**src/rtl/pipe_pkg.sv**
```systemverilog
// Shared definitions for pipeline stage registers: stage occupancy states and
// the default filler word shown while a stage holds nothing.
package pipe_pkg;

  // Encoding is chosen so the state value equals the number of held words.
  typedef enum logic [1:0] {
    ST_EMPTY = 2'd0,
    ST_BUSY  = 2'd1,
    ST_FULL  = 2'd2
  } stage_state_e;

  localparam int   DEFAULT_WIDTH = 48;
  localparam logic NOP_FILL_BIT  = 1'b0;

  function automatic logic [1:0] held_count(input stage_state_e s);
    return 2'(s);
  endfunction

endpackage

```
**src/rtl/pipe_stage_reg.sv**
```systemverilog
// Elastic pipeline stage register: one main register plus an optional skid
// register, valid/ready handshakes on both sides, flush squash and NOP fill.
module pipe_stage_reg
  import pipe_pkg::*;
#(
  parameter int               WIDTH     = DEFAULT_WIDTH,
  parameter logic [WIDTH-1:0] NOP_VALUE = {WIDTH{NOP_FILL_BIT}},
  parameter int               SKID      = 1
) (
  input  logic             clk,
  input  logic             rst,
  input  logic             in_valid,
  input  logic [WIDTH-1:0] in_data,
  output logic             in_ready,
  input  logic             flush,
  output logic             out_valid,
  output logic [WIDTH-1:0] out_data,
  input  logic             out_ready,
  output logic [1:0]       occupancy
);

  stage_state_e     state_q, state_d;
  logic [WIDTH-1:0] main_q, main_d;
  logic [WIDTH-1:0] skid_q, skid_d;
  logic             push, pop;

  // Every output is decoded from registered state only, never from inputs.
  assign out_valid = (state_q != ST_EMPTY);
  assign in_ready  = (state_q == ST_EMPTY) || ((SKID != 0) && (state_q == ST_BUSY));
  assign out_data  = out_valid ? main_q : NOP_VALUE;
  assign occupancy = held_count(state_q);

  assign push = in_valid & in_ready;
  assign pop  = out_valid & out_ready;

  always_comb begin
    // NOTE: every signal written here gets a default first, so no path leaves
    // it unassigned and no latch is inferred; blocking '=' is correct here.
    state_d = state_q;
    main_d  = main_q;
    skid_d  = skid_q;
    case (state_q)
      ST_EMPTY: begin
        if (push) begin
          state_d = ST_BUSY;
          main_d  = in_data;
        end
      end
      ST_BUSY: begin
        // With SKID=0 in_ready is low here, so push never occurs in BUSY.
        if (push && pop) begin
          main_d = in_data;
        end else if (push) begin
          state_d = ST_FULL;
          skid_d  = in_data;
        end else if (pop) begin
          state_d = ST_EMPTY;
        end
      end
      ST_FULL: begin
        if (pop) begin
          state_d = ST_BUSY;
          main_d  = skid_q;
        end
      end
      default: state_d = ST_EMPTY;
    endcase
    if (flush) state_d = ST_EMPTY;
  end

  always_ff @(posedge clk) begin
    // NOTE: sequential state uses non-blocking '<=' so all registers update
    // from the same pre-edge values.
    if (rst) state_q <= ST_EMPTY;
    else     state_q <= state_d;
  end

  // NOTE: the payload registers are deliberately not reset; out_data is masked
  // to NOP_VALUE by out_valid, so their contents while empty never leak out.
  always_ff @(posedge clk) begin
    main_q <= main_d;
    skid_q <= skid_d;
  end

endmodule

```
**config.mk**
```make
export PLATFORM = asap7
export DESIGN_NAME = pipe_stage_reg
export DESIGN_NICKNAME = d
export VERILOG_FILES = /design/src/rtl/pipe_pkg.sv /design/src/rtl/pipe_stage_reg.sv
export SDC_FILE = /design/constraint.sdc
export NUM_CORES = 1
export LEC_CHECK = 0
export ABC_AREA = 1
export BUFFER_PORTS_ARGS = -buffer_cell BUFx2_ASAP7_75t_R
export CELL_PAD_IN_SITES_DETAIL_PLACEMENT = 1
export CELL_PAD_IN_SITES_GLOBAL_PLACEMENT = 1
export CORE_UTILIZATION = 40
export CORNER = BC
export CTS_CLUSTER_DIAMETER = 25
export DETAILED_ROUTE_END_ITERATION = 10
export PLACE_DENSITY = 0.86
export REMOVE_ABC_BUFFERS = 1
export SETUP_SLACK_MARGIN = 15.0
export SYNTH_ARGS = -nofsm -noshare
export SYNTH_HDL_FRONTEND = slang
export SYNTH_SLANG_ARGS = --single-unit
```
**constraint.sdc**
```tcl
# times in ps, capacitances in fF
create_clock -name clk -period 470 [get_ports clk]
set_input_delay 0 -clock clk [delete_from_list [all_inputs] [get_ports clk]]
set_output_delay 0 -clock clk [all_outputs]
set_load 5 [all_outputs]
```
# Word level (Yosys, flattened, before mapping)
# Cells that the tools add are included.
# classes
n_bitwise,3
n_eq_ne,7
n_reduce_logical,9
mux,11
# op_table
operator,count
$mux W48,4
$pmux W48 S3,1
$mux W2,5
$reduce_and A4 Y1,2
$ne A2 B2 Y1 const B,3
$pmux W2 S3,1
$ne A3 B3 Y1 const B,1
$reduce_and A3 Y1,1
$reduce_bool A3 Y1,1
$and A1 B1 Y1,2
$eq A2 B1 Y1 const B,1
$eq A2 B2 Y1 const B,1
$logic_not A2 Y1,1
$ne A2 B1 Y1 const B,1
$reduce_bool A2 Y1,1
$reduce_or A2 Y1,1
$logic_and A1 B1 Y1,1
$logic_or A1 B1 Y1,1
$not A1 Y1,1
# totals
input_bits,53
out_inout_bits,52
elab_cells,33
regBits,98

# Longest topological paths before layout
# Gate-level depths: netlist of the first run.
# depth
word_depth,6
mapped_depth,8
ltp_nobuf,5

# Worst setup path before layout of the first run
# No wires, ideal clock.
# synth_path
path_type,register -> register
start,"register state_q[1], in the netlist occupancy[1]"
end,register skid_q[38]
required_ps,454.8
path_buffers,3
path_slack_ps,268.1
setup_ps,15.2
period_less_slack_ps,201.9
arrival_ps,186.7
stages_incl_launch_ff,9
path_cell_list,DFFHQNx1 -> BUFx3 -> NAND2x2 -> NOR2x1 -> NAND2x1 -> BUFx3 -> BUFx3 -> NAND2x1 -> NAND2x1
# synth_via
elab_chain_cells,6
word_cells_on_any_way,9
cone_classes,eq/ne (1); bitwise (3); reduce/logical (5)
# synth_lines
item,line_no,rtl
from (decl),pipe_stage_reg.sv:22,"stage_state_e state_q, state_d;"
from (signal assigned),pipe_stage_reg.sv:75,else state_q <= state_d;
$eq A2 B1 Y1 / $logic_not A2 Y1 (equally long branches),"pipe_stage_reg.sv:29, pipe_stage_reg.sv:42",
$logic_or A1 B1 Y1,pipe_stage_reg.sv:29,assign in_ready = (state_q == ST_EMPTY) || ((SKID != 0) && (state_q == ST_BUSY));
$and A1 B1 Y1,pipe_stage_reg.sv:33,assign push = in_valid & in_ready;
$logic_and A1 B1 Y1,pipe_stage_reg.sv:51,if (push && pop) begin
$not A1 Y1 (no source line),n/a,
$reduce_and A3 Y1 (no source line) (*),n/a,
to (signal assigned),pipe_stage_reg.sv:82,skid_q <= skid_d;
to (decl),pipe_stage_reg.sv:24,"logic [WIDTH-1:0] skid_q, skid_d;"
# Every way passes the cells marked *; elsewhere a longest branch is shown, timed or not.
# A chain may end at the register's enable or synchronous reset.

# Worst setup path in the final report of the first run
# layout_path
start,"register state_q[1], in the netlist occupancy[1]"
end,output out_data[11]
# layout_via
elab_chain_cells,2
# layout_lines
item,line_no,rtl
$reduce_bool A2 Y1,pipe_stage_reg.sv:28,assign out_valid = (state_q != ST_EMPTY);
$mux W48,pipe_stage_reg.sv:30,assign out_data = out_valid ? main_q : NOP_VALUE;
to (decl),pipe_stage_reg.sv:17,"output logic [WIDTH-1:0] out_data,"
# Every way passes these cells.

==> impl_results.md, run 1 <==
* Status: finished, violations left
* Violated checks: hold timing
* Logic pwr share at 30.4%
* Ant diodes at 0
* Critical path capture point type: output port
* IO Count at 105
* Share of cells above drive strength 1 at 33.27%
* Crit-path slowest cell: AND2x2
* Synth cell types at 15
* Via/cell ratio at 5.915
* Critical path type: reg -> out
* Hold Fails Final Rpt at 1
* Num CTS Buffers at 9
* Initial core utilization at 40.65%
* R2r setup slk at 129 ps
* Stages on worst setup path at 4
* Total gr overflow at 0
* Clk_skew at 3.090 ps
* Worst setup SP type: register
* Flop pwr share at 49.5%
* Avg WL per Cell at 1.788 um
* DRT iter0 DRCs at 82
* Yosys reg bits at 98
* Clk sinks at 98
* IO Port Bufs at 104
* FF-to-FF End: main_q[26]
* Sw Ratio at 34.06%
* Min Tclk post-route at 366.6 ps
* Setup crit start: occupancy[1]
* Switching pwr at 0.2888 mW
* Clk root buf: BUFx4
* CP arrival at 367 ps
* Post-Place Cells at 919
* DRC at 0
* Tcrit/Tclk final at 77.99%
* Final ANT Viol Nets at 0
* Core area at 222.9 um2
* Crit Path Max Fanout at 49
* Total global-route track usage at 8.769%
* DR vias at 6696
* Internal power at 0.5589 mW
* HP Class: in -> reg
* Slew headroom at 35.37%
* Non-filler cells, final at 1132
* Final nets at 1071
* Cells after Synth at 751
* P_leak at 71.06 nW
* Clock latency on the worst-skew pair at 49 ps
* Avg Cell Area, Syn at 0.1207 um2
* First-pass DRT Iterations at 4
* First-pass GRT wire length at 3288 um
* Mapped Area at 90.63 um2
* Max Slew Vio Count at 0
* Die boundary height at 17.05 um
* Crit path to: out_data[11]
* Clk buf depth at 2
* Hold slack at -0.2738 ps
* Clock slew at reported path FFs at 21 ps
* Crit-path leading delay family: simple AND/OR/NAND/NOR gates
* Pwr dens at 7414 nW/um2
* Die ar. at 290.8 um2
* Width of the die at 17.05 um
* Register area share after synthesis at 31.53%
* # rows at 55
* RSZ-0062 raised after global routing: false
* Reg2Reg Depth at 5
* Crit Reg-Reg Startpoint: occupancy[1]
* TritonCTS clock tree: built
* HPWL Detailed at 1220 um
* Worst path cell trace: BUFx3 -> AND2x2 -> NOR2x1 -> BUFx2
* FMAX at 2728 MHz
* H-Tree Depth at 3
* Clock share of power at 20.1%
* Post_cts resized at 0
* Final wirelength at 2024 um
* RD Place Congestion at 0.5318
* Syn-to-layout area delta at 26.16%
* Final setup vio count at 0
* Delay of the slowest cell on the worst path at 104 ps
* CP required at 470 ps
* Worst-Margin Slew at 206.8 ps
* Setup TNS at 0 ps
* Vias in the first global route at 7029
* CP bufs+invs at 2
* Worst vdd ir at 1.702 mV
* Warnings, synthesis at 1
* Pin count of the biggest net entering global routing at 54
* Max cap viols at 0
## cell usage in the layout (no fill, tap or decap), drive strengths merged
cell type,n
BUF,328
NAND2,243
OA21,1
OR2,1
INV,102
AND2,1
AOI21,3
DFFHQN,98
OAI21,96
OR4,1
NOR2,52
NAND3,96
## synth_stat cells, drive strengths merged
master | n | share of area, %
DFFHQN | 98 | 32
OA21 | 1 | 0.11
OR2 | 1 | 0.097
AND2 | 1 | 0.097
NAND2 | 243 | 24
AOI21 | 3 | 0.39
BUF | 57 | 4.8
INV | 102 | 5.0
NOR2 | 52 | 5.0
OR4 | 1 | 0.11
NAND3 | 96 | 17
OAI21 | 96 | 12
## worst min path at each step
stage	slack, ps	end	cells after the start	start
after floorplan	6	skid_q[0]	2	in_data[0]
after global placement	21	skid_q[8]	3	in_data[8]
after detailed placement	21	skid_q[22]	3	in_data[22]
after CTS	-16	occupancy[0]	4	in_valid
after global routing	0.2	main_q[37]	7	in_data[37]
final	-0.3	main_q[43]	7	in_data[43]
## what timing repair did
| item | CTS | global route |
|---|---|---|
| setup buffers | 0 | 0 |
| endpoints found under the hold margin | 98 | 8 |
| hold buffers | 188 | 10 |
## flip-flops by register name (all words and copies together) (netlist names)
name / flops
main_q: 48
occupancy: 2
skid_q: 48
## power groups by stage
stage	registers, mW	logic, mW	clock network [mW]
after floorplan	0.433	0.190	0
after global placement	0.431	0.225	0
after detailed placement	0.431	0.228	0
after CTS	0.420	0.257	0.173
after global routing	0.422	0.272	0.182
final	0.419	0.258	0.170
## tightest hold or removal path, stage by stage
cell and delay (ps):
BUFx2 10, BUFx2 12, BUFx2 15, OAI21x1 6
NAND2x1 6, NAND2x1 7, NAND2x1 6
## final cells by class
type,instances,area [um2]
Sequential cell,98,28.61
Timing Repair Buffer,313,23.21
Multi-Input combinational cell,494,53.36
Clock buffer,15,1.443
Fill cell,1684,108.6
Tap cell,110,3.208
Inverter,102,4.505
## cell families after synthesis
family	synth area share [%]
buffers and inverters	9.781
flip-flops	31.53
AO/OA/AOI/OAI	12.85
AND/OR/NAND/NOR	45.83
## through the flow
stage	hold WS, ps	power (mW)	setup slack (ps)	instance area (um2)	utilization [%]
finish	-0.2738	0.8477	103.4	114.3	51.29
global route	0.1656	0.8757	82.26	114.3	51.29
CTS	-16.33	0.8490	99.37	113.6	50.96
detailed placement	21.39	0.6596	140.4	98.46	44.17
global placement	21.44	0.6555	142.2	98.31	44.10
floorplan	5.547	0.6223	-393.8	86.26	-
## metal layers
| layer | wire (um) | global-route usage (%) |
|---|---|---|
| M7 | 0 | 0 |
| M2 | 812 | 19.11 |
| M4 | 119 | 2.191 |
| M6 | 0 | 0 |
| M5 | 53 | 2.242 |
| M3 | 1039 | 18.83 |
(Power assumes the default switching activity.)
==> inputs of run 2 (changes only) <==
--- a/config.mk
+++ b/config.mk
@@ -13,7 +13,7 @@
 export CORNER = BC
 export CTS_CLUSTER_DIAMETER = 25
 export DETAILED_ROUTE_END_ITERATION = 10
-export PLACE_DENSITY = 0.86
+export PLACE_DENSITY = 0.89
 export REMOVE_ABC_BUFFERS = 1
 export SETUP_SLACK_MARGIN = 15.0
 export SYNTH_ARGS = -nofsm -noshare
==> constraint.sdc (replaced) <==
# times in ps, capacitances in fF
create_clock -name clk -period 320 [get_ports clk]
set_input_delay 0 -clock clk [delete_from_list [all_inputs] [get_ports clk]]
set_output_delay 0 -clock clk [all_outputs]
set_load 5 [all_outputs]
==> impl_results.md, run 2 (synthesis results as in run 1) <==
* First-pass GRT wire length at 3410 um
* H-Tree Depth at 3
* Initial core utilization at 40.65%
* Slew headroom at 43.35%
* First-pass DRT Iterations at 4
* WL M4 at 138 um
* Worst vdd ir at 3.982 mV
* Core area at 222.9 um2
* IO Count at 105
* Min Tclk post-route at 258.8 ps
* Critical path type: reg -> out
* Critical path capture point type: output port
* IO Port Bufs at 104
* Tcrit/Tclk final at 80.87%
* Avg WL per Cell at 1.871 um
* Pin count of the biggest net entering global routing at 51
* Die ar. at 290.8 um2
* Most common cell after layout, fill and taps aside: BUFx2
* HP Class: in -> reg
* Most frequent cells in the layout: BUFx2 (307), NAND2x1 (241), INVx1 (99)
* # rows at 55
* Clock latency on the worst-skew pair at 51 ps
* Clk buf depth at 2
* Final wirelength at 2140 um
* Multi-input logic area at 53.36 um2
* Clk_skew at 4.067 ps
* Hold slack at 2.935 ps
* Total gr overflow at 0
* Most frequent CP cell: BUFx3
* Total global-route track usage at 9.183%
* M2 wire length at 754 um
* DR vias at 7007
* Fillers at 1632
* RSZ-0062 raised after global routing: false
* Worst setup SP type: register
* Ant diodes at 0
* Setup ws final at 61.23 ps
* WL M3 at 1188 um
* Max Slew Vio Count at 0
* Post-place instance area at 98.98 um2
* Crit Path Max Fanout at 27
* Clk sinks at 98
* Fin area at 116.0 um2
* Syn-to-layout area delta at 28.01%
* Via/cell ratio at 6.125
* Final ANT Viol Nets at 0
* Share of cells above drive strength 1 at 34.04%
* Post-Place Setup Slack at 91.24 ps
* P_leak at 72.82 nW
* TritonCTS clock tree: built
* DRC at 0
* Max cap viols at 0
* Hold Fails Final Rpt at 0
* Final setup vio count at 0
* CP arrival at 259 ps
* Vias in the first global route at 7273
* Reg area at 28.61 um2
* Worst-Margin Slew at 181.3 ps
* Delay of the slowest cell on the worst path at 56 ps
* Pwr dens at 11530 nW/um2
* Clk root buf: BUFx4
* Crit-path slowest cell: DFFHQNx2
* Worst path cell trace: BUFx3 -> AND2x2 -> BUFx3 -> NOR2x1 -> BUFx2
* Max layer used: M5
* Status: finished, final reports clean
* Width of the die at 17.05 um
* CP required at 320 ps
* DRT iter0 DRCs at 86
* Num CTS Buffers at 9
* Final core utilization at 52.04%
* Final nets at 1082
* Clock slew at reported path FFs at 24 ps
* RD Place Congestion at 0.5305
* FMAX at 3864 MHz
* HPWL Detailed at 1224 um
* Die boundary height at 17.05 um
==> run 2: final cells by class <==
class | instances | area share (%)
tap | 110 | 2.765
inverter | 102 | 3.883
clock inverter | 4 | 0.2765
clock buffer | 12 | 1.646
multi-input combinational | 494 | 46.00
timing repair buffer | 324 | 20.77
sequential | 98 | 24.66
==> run 2: path summary, 6_finish.rpt <==
| path | from | endpoint | slack (ps) | depth (start not counted) |
|---|---|---|---|---|
| max | occupancy[1] | out_data[22] | 61 | 5 |
| min | in_data[42] | main_q[42] | 3 | 7 |
| max reg2reg | occupancy[0] | main_q[35] | 85 | 6 |
| min reg2reg | main_q[28] | main_q[28] | 46 | 3 |
==> run 2: where the power goes <==
| group | leakage (nW) | total (mW) | internal [mW] | switching, mW |
|---|---|---|---|---|
| logic | 55.5 | 0.382 | 0.143 | 0.239 |
| clock network | 1.91 | 0.338 | 0.166 | 0.172 |
| registers | 15.4 | 0.618 | 0.580 | 0.0374 |
==> run 2: timing repair <==
action | in CTS | in global routing
setup buffers | 0 | 0
resized for setup | 0 | 0
endpoints found under the setup margin | 0 | 0
hold buffers | 189 | 14
endpoints found under the hold margin | 98 | 12
==> run 2: through the flow <==
stage / instances / power, mW / setup TNS, ps
after floorplan: 694 / 0.9139 / -54905
after global placement: 925 / 0.9619 / 0
after detailed placement: 925 / 0.9681 / 0
after CTS: 1130 / 1.336 / 0
after global routing: 1144 / 1.376 / 0
final: 1144 / 1.338 / 0
==> run 2: routing by layer <==
layer	GRT usage [%]	vias to the layer above
M7	0	-
M6	0	0
M5	1.915	0
M4	2.698	63
M3	21.79	264
M2	17.55	3829
M1	-	2851
==> run 2: critical path, delay by kind of cell, from the launching register on <==
family / cells / cell delay, ps
buffers and inverters: 3 / 86
flip-flops: 1 / 56
AND/OR/NAND/NOR: 2 / 43
